## config.mk

```make
export PLATFORM = asap7
export DESIGN_NAME = palette_index_encoder
export DESIGN_NICKNAME = d
export VERILOG_FILES = /design/src/rtl/palette_index_encoder.sv
export SDC_FILE = /design/constraint.sdc
export NUM_CORES = 1
export LEC_CHECK = 0
export BUFFER_PORTS_ARGS = -buffer_cell BUFx4_ASAP7_75t_R
export CORE_AREA = 3 3 16.3 26.3
export CORNER = WC
export CTS_CLUSTER_SIZE = 12
export DETAILED_ROUTE_END_ITERATION = 6
export DIE_AREA = 0 0 19.3 29.3
export GPL_TIMING_DRIVEN = 0
export PLACE_DENSITY = 0.84
export SLEW_MARGIN = 5
export SYNTH_ARGS = -nofsm -noshare
export SYNTH_HDL_FRONTEND = slang
export SYNTH_SLANG_ARGS = --single-unit
```

## constraint.sdc

```tcl
# times in ps, capacitances in fF
create_clock -name Clk -period 1360 [get_ports Clk]
set_input_delay 340 -clock Clk [delete_from_list [all_inputs] [get_ports Clk]]
set_output_delay 340 -clock Clk [all_outputs]
set_load 1 [all_outputs]
```

## src/rtl/palette_index_encoder.sv

```systemverilog
// Nearest-colour palette lookup: each accepted 12-bit RGB pixel is compared against
// SEARCH_LEN palette entries (Manhattan distance). Optional macro: PAL_EARLY_EXIT_EN.
module palette_index_encoder #(
    parameter int SEARCH_LEN = 16
) (
    input  logic        Clk,
    input  logic        Reset_n,
    input  logic        pal_we,
    input  logic [3:0]  pal_addr,
    input  logic [11:0] pal_data,
    input  logic        in_valid,
    output logic        in_ready,
    input  logic [11:0] in_rgb,
    output logic        out_valid,
    input  logic        out_ready,
    output logic [3:0]  out_index,
    output logic [5:0]  out_dist,
    output logic        out_exact
);

    typedef enum logic [1:0] {
        IDLE   = 2'd0,
        SEARCH = 2'd1,
        DONE   = 2'd2
    } state_t;

    localparam logic [3:0] LAST_IDX = 4'(SEARCH_LEN - 1);

    state_t      state_reg, state_next;
    logic [11:0] pal_reg [16];
    logic [11:0] pix_reg, pix_next;
    logic [3:0]  cnt_reg, cnt_next;
    logic [3:0]  best_idx_reg, best_idx_next;
    logic [5:0]  best_dist_reg, best_dist_next;
    logic        out_valid_reg, out_valid_next;
    logic [3:0]  out_index_reg, out_index_next;
    logic [5:0]  out_dist_reg, out_dist_next;
    logic        out_exact_reg, out_exact_next;

    logic [11:0] cand_rgb;
    logic [5:0]  cur_dist;
    logic        last_cmp;

    always_ff @(posedge Clk or negedge Reset_n) begin
        if (!Reset_n) begin
            for (int i = 0; i < 16; i++) begin
                pal_reg[i] <= 12'h000;
            end
        end else if (pal_we) begin
            pal_reg[pal_addr] <= pal_data;
        end
    end

    assign cand_rgb = pal_reg[cnt_reg];

    // One absolute channel difference per colour component (B, G, R).
    genvar gi;
    generate
        for (gi = 0; gi < 3; gi++) begin : g_ch
            logic [3:0] pix_ch;
            logic [3:0] pal_ch;
            logic [3:0] diff;
            assign pix_ch = pix_reg[gi*4 +: 4];
            assign pal_ch = cand_rgb[gi*4 +: 4];
            assign diff   = (pix_ch >= pal_ch) ? (pix_ch - pal_ch) : (pal_ch - pix_ch);
        end
    endgenerate

    assign cur_dist = {2'b00, g_ch[0].diff} + {2'b00, g_ch[1].diff} + {2'b00, g_ch[2].diff};

    always_ff @(posedge Clk or negedge Reset_n) begin
        if (!Reset_n) begin
            state_reg     <= IDLE;
            pix_reg       <= 12'h000;
            cnt_reg       <= 4'd0;
            best_idx_reg  <= 4'd0;
            best_dist_reg <= 6'd63;
            out_valid_reg <= 1'b0;
            out_index_reg <= 4'd0;
            out_dist_reg  <= 6'd0;
            out_exact_reg <= 1'b0;
        end else begin
            state_reg     <= state_next;
            pix_reg       <= pix_next;
            cnt_reg       <= cnt_next;
            best_idx_reg  <= best_idx_next;
            best_dist_reg <= best_dist_next;
            out_valid_reg <= out_valid_next;
            out_index_reg <= out_index_next;
            out_dist_reg  <= out_dist_next;
            out_exact_reg <= out_exact_next;
        end
    end

    always_comb begin
        state_next     = state_reg;
        pix_next       = pix_reg;
        cnt_next       = cnt_reg;
        best_idx_next  = best_idx_reg;
        best_dist_next = best_dist_reg;
        out_valid_next = out_valid_reg;
        out_index_next = out_index_reg;
        out_dist_next  = out_dist_reg;
        out_exact_next = out_exact_reg;
        last_cmp       = 1'b0;

        case (state_reg)
            IDLE: begin
                if (in_valid) begin
                    pix_next       = in_rgb;
                    cnt_next       = 4'd0;
                    best_idx_next  = 4'd0;
                    best_dist_next = 6'd63;
                    state_next     = SEARCH;
                end
            end
            SEARCH: begin
                // Strict compare keeps the lowest index on ties.
                if (cur_dist < best_dist_reg) begin
                    best_dist_next = cur_dist;
                    best_idx_next  = cnt_reg;
                end
                last_cmp = (cnt_reg == LAST_IDX);
`ifdef PAL_EARLY_EXIT_EN
                if (cur_dist == 6'd0) begin
                    last_cmp = 1'b1;
                end
`endif
                if (last_cmp) begin
                    state_next = DONE;
                end else begin
                    cnt_next = cnt_reg + 4'd1;
                end
            end
            DONE: begin
                // First DONE cycle captures the result; afterwards it is held
                // until the consumer takes it.
                if (!out_valid_reg) begin
                    out_valid_next = 1'b1;
                    out_index_next = best_idx_reg;
                    out_dist_next  = best_dist_reg;
                    out_exact_next = (best_dist_reg == 6'd0);
                end else if (out_ready) begin
                    out_valid_next = 1'b0;
                    state_next     = IDLE;
                end
            end
            default: begin
                state_next = IDLE;
            end
        endcase
    end

    assign in_ready  = Reset_n && (state_reg == IDLE);
    assign out_valid = out_valid_reg;
    assign out_index = out_index_reg;
    assign out_dist  = out_dist_reg;
    assign out_exact = out_exact_reg;

endmodule
```

* Word level (Yosys, flattened, before mapping)
Cells that the tools add are included.
** Storage, ports and cells
- Register bits after elaboration :: 232
- Bits of input ports :: 33
- Output and inout port bits :: 13
- Word-level logic and storage cells :: 87
** Operators by class
- $add $sub $neg :: 9
- $lt $le $gt $ge :: 7
- Eq/ne operators :: 9
- Multiplexer cells :: 24
- Bitwise logic cells :: 3
- Reduce and logical (&&, ||, !) cells :: 10
** Operator list (count)
- bitwise mux 192 bit :: 1
- binary-select mux 12 bit (select 4 bit) :: 1
- demux 12 bit (select 4 bit) :: 1
- two-way mux 12 bit :: 3
- two-way mux 4 bit :: 6
- subtractor 4 bit :: 6
- one-hot mux 4 bit (2 select lines) :: 2
- >= comparator 4 bit :: 3
- two-way mux 6 bit :: 2
- != test 2 bit (second input constant) :: 6
- one-hot mux 6 bit (2 select lines) :: 1
- >= comparator 5 bit (second input constant) :: 2
- inverter 4 -> 5 bit :: 2
- two-way mux 2 bit :: 4
- adder 5 x 4 -> 6 bit :: 1
- zero test 6 bit :: 1
- < comparator 6 bit :: 1
- one-hot mux 2 bit (3 select lines) :: 1
- AND reduction 3 bit :: 2
- adder 4 x 4 -> 5 bit :: 1
- < comparator 5 x 1 -> 1 bit (second input constant) :: 1
- adder 4 x 1 -> 4 bit (second input constant) :: 1
- equality test 4 bit (second input constant) :: 1
- AND reduction 2 bit :: 2
- other kinds (8) :: 10

* Logic depth before layout (Yosys ltp)
Gate-level depths: netlist of the first run.
- Word-level depth :: 11
- Mapped depth :: 27
- Gate-level depth less buffers :: 23

* Worst setup path before layout of the first run
No wires, ideal clock.
- Path type :: register to register
- Start :: register cnt_reg[0]
- End :: register best_dist_reg[0]
- Library setup time :: 34.2 ps
- Data arrival time :: 1215.2 ps
- Data required time :: 1325.8 ps
- Setup slack :: 110.6 ps
- Stages on the path, launching flop included :: 25
- Buffers on the path :: 5
- Period minus slack after synthesis :: 1249.4 ps
- Cells stage by stage :: DFFASRHQNx1 > BUFx6f > BUFx12f > BUFx12f > BUFx2 > OA211x2 > OR3x1 > AO21x1 > NAND2x1 > INVx1 > FAx1 > INVx1 > AO221x1 > OAI22x1 > NOR2x1 > AO21x1 > FAx1 > OR2x2 > FAx1 > MAJx2 > MAJx2 > AO31x2 > NAND2x1 > BUFx2 > OA21x2
** On the way
- Longest elaborated chain between the ends :: 11
- Elaborated cells between the ends (all ways) :: 23
- Classes of those cells :: add/sub (8); order compare (4); eq/ne (1); mux (8); bitwise (1); reduce/logical (1)
** RTL lines
- start: declaration :: RTL line 32 : logic [3:0] cnt_reg, cnt_next;
- start signal: assignment :: RTL line 85 : cnt_reg <= cnt_next;
- inverter 4 -> 5 bit (not written as such) * :: RTL line 54 : assign cand_rgb = pal_reg[cnt_reg];
- binary-select mux 12 bit (select 4 bit) * :: RTL line 54
- two-way mux 12 bit (not written as such) * (2 in a row) :: RTL line 54
- subtractor 4 bit or >= comparator 4 bit (tied branches) :: RTL line 65 : assign diff = (pix_ch >= pal_ch) ? (pix_ch - pal_ch) : (pal_ch - pix_ch);
- two-way mux 4 bit :: RTL line 65
- adder 4 x 4 -> 5 bit :: RTL line 69 : assign cur_dist = {2'b00, g_ch[0].diff} + {2'b00, g_ch[1].diff} + {2'b00, g_ch[2].diff};
- adder 5 x 4 -> 6 bit * :: RTL line 69
- < comparator 6 bit :: RTL line 119 : if (cur_dist < best_dist_reg) begin
- != test 2 bit (no line)
- AND reduction 3 bit (no line)
- end signal: assignment :: RTL line 87 : best_dist_reg <= best_dist_next;
- end: declaration :: RTL line 34 : logic [5:0] best_dist_reg, best_dist_next;
Every way passes the cells marked *; elsewhere a longest branch is shown, timed or not. The select of a mux whose other input is x is not followed.
A chain may end at the register's enable or synchronous reset.

* Worst setup path in the final report of the first run
- Start :: register cnt_reg[0]
- End :: register best_dist_reg[2]
The elaborated chain is that of the path after synthesis.

==> results.txt, run 1 <==
clock root buffer: BUFx8
via count: 13914
chip width: 19.3 um
status: finished clean
routed len/inst: 2.83 um
synthesized area: 190 sq um
final wirelength: 5130 um
wl on M2: 1290 um
Worst R2R Setup Slack: 27 ps
n_diodes: 0
vias in the first global route: 12580
Async SR Flop Fraction: 100%
Die ar.: 565 sq um
largest net degree at the start of global routing: 97
starting DRC count in detailed routing: 427
global placement routability congestion: 0.667
max_slew headroom: 35.9%
Yosys reg bits: 232
clock slew at reported path FFs: 16 ps
clk_skew: 14.0 ps
Hold Path Origin: best_idx_reg[0]
global-route wire length before repair: 7390 um
post-synthesis instance total: 1339
Final Cycle Share: 98.0%
Critical Path End Type: flop
FF-to-FF path depth: 27
CP Data Arrival Time: 1428 ps
max reg flops: 192
ys flop type: DFFASRHQNx1
total CTS buffers: 23
hold buffers post-CTS: 0
DRC: 0
CORE AREA: 304 sq um
Hold Crit Class: flop to flop
Synth area leader: DFFASRHQNx1
IO buf count: 43
# fillers: 1546
Skew-Pair Late Insertion Delay: 132 ps
share of layout cells above drive strength 1: 28.9%
Tmin final: 1333 ps
hold worst-path end: best_idx_reg[0]
synth warn: 1
area grow syn2layout: 14.8%
CTS max path bufs: 3
Netlist cell types: 40
required time worst endpoint: 1455 ps
clock sink count: 232
Die Y: 29.3 um
reg2reg end: best_dist_reg[2]
Slew @ Worst Pin: 205 ps
Max H-tree Level: 1
Detail Route M3 WL: 2760 um
Setup CP Type: flop to flop
M4 WL: 644 um
final setup fails: 0
Area contributors post-synth: DFFASRHQNx1 46%, NAND2x1 8.3%, AO21x1 7.8%, OA21x2 6.9%, NOR2x1 4.9%
register area share after synthesis: 46.4%
post-route setup slack: 27.0 ps
pre-CTS setup slack: -58.6 ps
Setup crit start kind: flop
CTS tree: done
top-level I/O count: 46
Rows: 85
router iterations before antenna repair: 4
post-route ant nets: 0
Max Slew Vio Count: 0
Crit Reg-Reg Startpoint: cnt_reg[0]
detailed placement HPWL: 3810 um
Max Clk Rate: 750 MHz
global route overflow: 0
Post-layout nets: 1687
unrepaired setup endpoints after global routing: no
post-synth top area share: 46.4%
initial core utilization: 62.5%
Final Hold Vio Count: 0
maxcap violations: 0
vias per inst: 7.67
crit path max fanout: 10
gr usage total: 10.6%
Mean Syn Cell Area: 0.142 sq um
Hold Crit Depth: 1
[kinds of logic after synthesis]
kind of cell / after synthesis / synth area share [%]
AOI/OAI and AO/OA: 416 / 22.8
xor gates and xnor gates: 17 / 1.48
adders and majority gates: 21 / 1.80
buffers and inverters: 220 / 7.46
DFF: 232 / 46.4
other: 1 / 0.0231
and+or+nand+nor: 432 / 20.1
[cell usage in the layout, fill, tap and decap left out, drive strengths merged, types with 10 or more instances in the layout]
| master | count |
|---|---|
| OR3 | 45 |
| AO21 | 170 |
| OA21 | 129 |
| NAND2 | 181 |
| OR2 | 12 |
| INV | 114 |
| MAJ | 12 |
| OAI21 | 10 |
| AND3 | 29 |
| AND2 | 46 |
| XNOR2 | 15 |
| DFFASRHQN | 232 |
| OA211 | 70 |
| NOR2 | 107 |
| TIEHI | 232 |
| BUF | 179 |
[critical path: stages, from the launching register on]
cell	delay (ps)
DFFASRHQNx1	87
BUFx6f	40
BUFx12f	34
BUFx4f	48
NAND2x1	18
OA211x2	64
OR3x1	56
AND4x1	32
AO21x1	32
BUFx2	37
FAx1	49
INVx1	31
OR2x2	39
OA31x2	42
MAJx2	57
NOR2x1	20
AO21x1	28
XNOR2x2	59
FAx1	99
INVx1	33
FAx1	70
BUFx3	42
MAJx2	47
MAJx2	45
AO31x2	46
NAND2x1	34
BUFx3	54
OA21x2	41
[per-stage QoR]
step                      TNS [ps]  std cells  utilization [%]  area (sq um)  hold slack (ps)
after floorplan                  0       1570                -           200             82.3
after global placement        -229       1783             68.9           209             85.4
after detailed placement      -407       1785             69.2           210             86.7
after CTS                        0       1811             71.6           218             86.6
after global routing             0       1814             71.7           218             88.9
final                            0       1814             71.7           218             86.0
[metal layers]
layer | track usage [%] | part of all wire (%)
M2 | 19.2 | 25
M3 | 24.2 | 54
M4 | 2.18 | 13
M5 | 5.52 | 8.0
M6 | 0.0657 | 0.12
M7 | 0.294 | 0.47
[cell type report]
cell class / count / area [sq um] / area share (%)
repair buffers: 51 / 5.88 / 2.70
well taps: 170 / 4.96 / 2.28
multi-input cells: 886 / 87.5 / 40.2
flip-flops and latches: 232 / 87.9 / 40.4
clock inverters: 1 / 0.321 / 0.147
inverters: 114 / 5.03 / 2.31
tie cells: 232 / 10.1 / 4.66
plain buffers: 105 / 9.08 / 4.17
clock buffers: 23 / 6.94 / 3.19
[synth_stat cells, types with 2 or more instances]
| cell | instances |
|---|---|
| AOI211x1 | 6 |
| OA211x2 | 70 |
| AOI22x1 | 3 |
| XNOR2x1 | 5 |
| OA21x2 | 129 |
| AND4x1 | 8 |
| INVx1 | 112 |
| AO31x2 | 2 |
| DFFASRHQNx1 | 232 |
| BUFx12f | 4 |
| AOI21x1 | 5 |
| AND3x1 | 29 |
| AO22x1 | 8 |
| BUFx4f | 3 |
| FAx1 | 9 |
| BUFx2 | 87 |
| NOR2x1 | 107 |
| BUFx3 | 6 |
| OA33x2 | 2 |
| AO21x1 | 170 |
| BUFx6f | 6 |
| XNOR2x2 | 10 |
| OR3x1 | 45 |
| INVx2 | 2 |
| AO221x1 | 2 |
| OA31x2 | 5 |
| AND2x2 | 46 |
| OAI21x1 | 10 |
| NAND2x1 | 181 |
| OR2x2 | 12 |
| XOR2x2 | 2 |
| MAJx2 | 12 |
| OR4x1 | 2 |
[worst max-delay path by stage]
stage	startpoint	endpoint	slack [ps]	cells past startpoint
after detailed placement	cnt_reg[0]	best_dist_reg[2]	-59	24
after global routing	cnt_reg[0]	best_dist_reg[2]	2	26
after global placement	cnt_reg[0]	best_dist_reg[1]	-39	24
after CTS	cnt_reg[0]	best_dist_reg[3]	6	26
after floorplan	cnt_reg[0]	best_dist_reg[0]	111	24
final	cnt_reg[0]	best_dist_reg[2]	27	27
[what timing repair did]
| action | 4_1_cts | 5_1_grt |
|---|---|---|
| pin swaps | 1 | 4 |
| resized for setup | 0 | 2 |
| endpoints found under the setup margin | 10 | 10 |
| setup buffers | 2 | 4 |
Power of run 1 is left out: the tool's default activity adds up to more than one toggle a clock period on the data nets, which glitch-free logic cannot reach.
==> inputs of run 2 (changes only) <==
ABC_AREA = 1   (was default)
CORE_AREA = 3 3 16.8 27.2   (was 3 3 16.3 26.3)
DIE_AREA = 0 0 19.8 30.2   (was 0 0 19.3 29.3)
==> results.txt, run 2 <==
XOR/XNOR Fraction of Synth Area: 0.555% (-0.92 points)
Bufs and invs on worst path: 6 (-2)
Die Y: 30.2 um (+3.1%)
maxcap violations: 0 (unchanged)
synth warn: 1 (unchanged)
Max Clk Rate: 771 MHz (+2.8%)
Die ar.: 598 sq um (+5.7%)
n_diodes: 0 (unchanged)
Rows: 88 (+3.5%)
initial core utilization: 62.6% (+0.17 points)
synthesized area: 205 sq um (+8.0%)
global placement routability congestion: 0.615 (-7.8%)
Adder-Cell Fraction of Synth Area: 0.961% (-0.84 points)
Area contributors post-synth: DFFASRHQNx1 43%, NOR2x1 13%, OAI21x1 8.0%, AO21x1 7.7%, NAND2x1 5.5%
wl on M2: 1370 um (+6.9%)
Mean Syn Cell Area: 0.137 sq um (-3.2%)
chip width: 19.8 um (+2.6%)
Top delay family on crit path: adder cells
register area share after synthesis: 42.9% (-3.5 points)
unrepaired setup endpoints after global routing: no
Max H-tree Level: 1 (unchanged)
Detail Route M3 WL: 2820 um (+2.1%)
Post-layout nets: 1837 (+8.9%)
max reg flops: 192 (unchanged)
Final Cycle Share: 95.3% (-2.7 points)
routed len/inst: 2.57 um (-9.2%)
Largest stage delay, worst path: 165 ps (+66 ps)
Max Slew Vio Count: 0 (unchanged)
Synth area leader: DFFASRHQNx1
Skew-Pair Late Insertion Delay: 130 ps (about the same)
PostCTS Resize Cnt: 0 (unchanged)
largest family of logic cells by synthesized area: compound AO/OA/AOI/OAI gates
global route overflow: 0 (unchanged)
Slew @ Worst Pin: 224 ps (+19.0 ps)
max_slew headroom: 30.0% (-5.9 points)
count leader, synth: NOR2x1
Critical Path End Type: flop
post-synthesis instance total: 1495 (+12%)
starting DRC count in detailed routing: 241 (-44%)
required time worst endpoint: 1447 ps (-8 ps)
most frequent cells in the layout: 302 x NOR2x1, 232 x DFFASRHQNx1, 232 x TIEHIx1, 181 x AO21x1, 140 x OAI21x1
hold buffers post-CTS: 0 (unchanged)
Crit Reg-Reg Startpoint: cnt_reg[0]
area grow syn2layout: 13.6%
M4 WL: 641 um (-0.47%)
Tmin final: 1296 ps (-36.5 ps)
Worst R2R Setup Slack: 64 ps (+37 ps)
Final Core Density: 71.1% (-0.61 points)
detailed placement HPWL: 3860 um (+1.5%)
top-level I/O count: 46 (unchanged)
Final Hold Vio Count: 0 (unchanged)
CP Data Arrival Time: 1383 ps (-45 ps)
post-synthesis simple-gate area fraction: 22.5% (+2.5 points)
share of layout cells above drive strength 1: 15.6% (-13 points)
clock slew at reported path FFs: 17 ps (about the same)
Compound-Gate Fraction of Synth Area: 25.2% (+2.4 points)
ys flop type: DFFASRHQNx1
hold slack: 83.7 ps (-2.38 ps)
Critical path origin: cnt_reg[0]
router iterations before antenna repair: 4 (unchanged)
final setup fails: 0 (unchanged)
final wirelength: 5060 um (-1.4%)
CTS max path bufs: 3 (unchanged)
vias per inst: 7.33 (-4.5%)
synth cell count leaders: 302 x NOR2x1, 232 x DFFASRHQNx1, 181 x AO21x1
Worst path slowest cell: FAx1
Setup Buffers After CTS: 0 (-2)
Hold Crit Class: flop to flop
CORE AREA: 327 sq um (+7.8%)
crit path max fanout: 10 (unchanged)
CP dominant cell by count: NAND2x1
Setup TNS: 0 ps (unchanged)
largest net degree at the start of global routing: 89 (-8.2%)
clock root buffer: BUFx8
CTS tree: done
Setup crit start kind: flop
post-synth top area share: 42.9% (-3.5 points)
clock sink count: 232 (unchanged)
Async SR Flop Fraction: 100% (unchanged)
Netlist cell types: 36 (-10%)
status: finished clean
via count: 14434 (+3.7%)
IO buf count: 42 (-2.3%)
post-route ant nets: 0 (unchanged)
total CTS buffers: 23 (unchanged)
global-route wire length before repair: 7580 um (+2.6%)
clk_skew: 13.1 ps (-0.913 ps)
gr usage total: 10.1% (-0.52 points)
commonest non-fill, non-tap cell in the layout: NOR2x1
Hold Path Origin: out_dist[2]
DRC: 0 (unchanged)
vias in the first global route: 13309 (+5.8%)
Setup CP Type: flop to flop
Yosys reg bits: 232 (unchanged)
run 2: cell count changes after synthesis, sizes merged, moves of 35 or more:
| cell | before | now |
|---|---|---|
| AND2 | 46 | 11 |
| AOI21 | 5 | 77 |
| OAI21 | 10 | 140 |
| OA211 | 70 | 0 |
| NOR2 | 107 | 302 |
| OA21 | 129 | 77 |
| NAND2 | 181 | 128 |
run 2: worst paths after layout:
path,end,cells past startpoint
hold reg to reg,out_dist[2],1
setup / recovery,best_dist_reg[5],25
max in group asynchronous,best_dist_reg[0],3
min in group asynchronous,pix_reg[5],1
hold / removal,out_dist[2],1
setup reg to reg,best_dist_reg[5],25
run 2: logic make-up (layout without fill, tap and decap cells):
| kind of cell | count (synthesis) | after routing |
|---|---|---|
| other | 1 | 232 |
| buffers and inverters | 246 | 314 |
| flip-flops | 232 | 232 |
| XOR/XNOR | 7 | 7 |
| adder cells (fa/ha/maj) | 10 | 10 |
| AND/OR/NAND/NOR | 506 | 506 |
| AO/OA/AOI/OAI | 493 | 493 |
run 2: metal layers:
layer  global-route usage [%]  vias up  share of wire, %
M5                       3.07        2               4.2
M7                      0.122        -              0.14
M1                          -     5164                 -
M2                       19.1     8058                27
M3                       23.7     1074                56
M6                          0        6                 0
M4                       2.59      130                13
run 2: through the flow:
step	instances	cell area (sq um)	setup WS [ps]
after floorplan	1726	215	246
after global placement	1944	224	98.6
after detailed placement	1946	225	81.1
after CTS	1970	233	71.5
after global routing	1970	233	20.4
final	1970	233	63.5
run 2: layout make-up:
type | instances | area (sq um)
tie | 232 | 10.1
clock buffer | 23 | 6.94
multi-input combinational | 1016 | 101
inverter | 135 | 6.14
clock inverter | 1 | 0.321
buffer | 111 | 9.91
sequential | 232 | 87.9
tap | 176 | 5.13
timing repair buffer | 44 | 5.29
fill | 1700 | 94.5
Power of run 2 is left out for the same reason.
==> inputs of run 3 (changes only) <==
GPL_TIMING_DRIVEN = default   (was 0)
==> results.txt, run 3 (synthesis results as in run 2) <==
post-route ant nets: 0 (unchanged)
Die Y: 30.2 um (unchanged)
via count: 13681 (-5.2%)
unrepaired setup endpoints after global routing: no
placed instance area: 218 sq um (-3.3%)
Tmin final: 1298 ps (+1.99 ps)
final setup fails: 0 (unchanged)
CORE AREA: 327 sq um (unchanged)
total CTS buffers: 23 (unchanged)
vias per inst: 7.20 (-1.7%)
clock root buffer: BUFx8
Final Cycle Share: 95.5% (+0.15 points)
Die ar.: 598 sq um (unchanged)
routed len/inst: 2.28 um (-11%)
starting DRC count in detailed routing: 290 (+20%)
Setup crit start kind: flop
max_slew headroom: 28.3% (-1.6 points)
Worst path slowest cell: DFFASRHQNx1
CP dominant cell by count: NAND2x1
IO buf count: 45 (+7.1%)
clock sink count: 232 (unchanged)
clock slew at reported path FFs: 19 ps (+2 ps)
hold slack: 85.4 ps (+1.78 ps)
Skew-Pair Late Insertion Delay: 133 ps (+2 ps)
CTS tree: done
Setup CP Type: flop to flop
Bufs and invs on worst path: 6 (unchanged)
DRC: 0 (unchanged)
Rows: 88 (unchanged)
final wirelength: 4330 um (-14%)
detailed placement HPWL: 2930 um (-24%)
Top delay family on crit path: compound AO/OA/AOI/OAI gates
most frequent cells in the layout: 302 x NOR2x1, 232 x DFFASRHQNx1, 232 x TIEHIx1, 181 x AO21x1, 140 x OAI21x1
Hold Crit Class: flop to flop
max reg flops: 192 (unchanged)
required time worst endpoint: 1450 ps (+3 ps)
share of layout cells above drive strength 1: 12.3% (-3.3 points)
Critical Path End Type: flop
router iterations before antenna repair: 4 (unchanged)
Post-layout nets: 1766 (-3.9%)
initial core utilization: 62.6% (unchanged)
top-level I/O count: 46 (unchanged)
n_diodes: 0 (unchanged)
Final Hold Vio Count: 0 (unchanged)
Seq. cell area: 87.9 sq um (unchanged)
CTS max path bufs: 3 (unchanged)
maxcap violations: 0 (unchanged)
chip width: 19.8 um (unchanged)
Largest stage delay, worst path: 129 ps (-36 ps)
# fillers: 1697 (-0.18%)
commonest non-fill, non-tap cell in the layout: NOR2x1
largest net degree at the start of global routing: 83 (-6.7%)
global-route wire length before repair: 6800 um (-10%)
Final Cell Area: 226 sq um (-3.0%)
global placement routability congestion: 0.573 (-6.8%)
Worst R2R Setup Slack: 62 ps (-2 ps)
global route overflow: 0 (unchanged)
gr usage total: 8.71% (-1.4 points)
area grow syn2layout: 10.1%
crit path max fanout: 28 (+18)
multi-input logic area: 101 sq um (about the same)
Setup TNS: 0 ps (unchanged)
CP Data Arrival Time: 1388 ps (+5 ps)
Max Clk Rate: 770 MHz (-0.15%)
vias in the first global route: 12775 (-4.0%)
Slew @ Worst Pin: 229 ps (+5.24 ps)
status: finished clean
clk_skew: 12.7 ps (-0.436 ps)
Max Slew Vio Count: 0 (unchanged)
Max H-tree Level: 1 (unchanged)
[run 3: worst reg2reg max path: cells and delay by family, from the launching register on]
family          cells  stage delay [ps]
simple gates       10              316
buf+inv             6              283
flops               1              129
compound gates     10              351
fa+ha+maj           2              176
[run 3: what timing repair did]
| action | in CTS | in global routing |
|---|---|---|
| setup buffers | 0 | 3 |
| endpoints found under the setup margin | 0 | 7 |
| resized for setup | 0 | 1 |
| hold buffers | 0 | 0 |
[run 3: worst paths after layout]
path                            depth (start not counted)          endpoint             from
min in group asynchronous                               1        pix_reg[5]          Reset_n
worst max-delay path                                   28  best_dist_reg[0]       cnt_reg[1]
worst min-delay path                                    1   best_idx_reg[3]  best_idx_reg[3]
max in group asynchronous                               2  best_dist_reg[0]          Reset_n
worst min register to register                          1   best_idx_reg[3]  best_idx_reg[3]
worst max register to register                         28  best_dist_reg[0]       cnt_reg[1]
[run 3: stage by stage]
step,worst slack [ps],util [%],cells
after floorplan,246,-,1726
after global placement,65.4,66.6,1872
after detailed placement,41.7,66.6,1872
after CTS,34.8,68.9,1897
after global routing,15.4,69.0,1900
final,61.6,69.0,1900
[run 3: metal layers]
metal	vias to the layer above	share of wire, %	wire length, um	track usage [%]
M1	5022	-	-	-
M2	7643	31	1330	18.7
M3	937	55	2390	19.9
M4	79	12	525	1.54
M5	0	2.2	95	1.64
M6	0	0	0	0
M7	-	0	0	0
[run 3: area by class of cell]
class | instances | area share (%)
Tie cell | 232 | 4.50
Timing Repair Buffer | 84 | 3.54
Inverter | 135 | 2.73
Tap cell | 176 | 2.27
Sequential cell | 232 | 39.0
Clock inverter | 2 | 0.207
Clock buffer | 23 | 3.07
Multi-Input combinational cell | 1016 | 44.7
Power of run 3 is left out for the same reason.
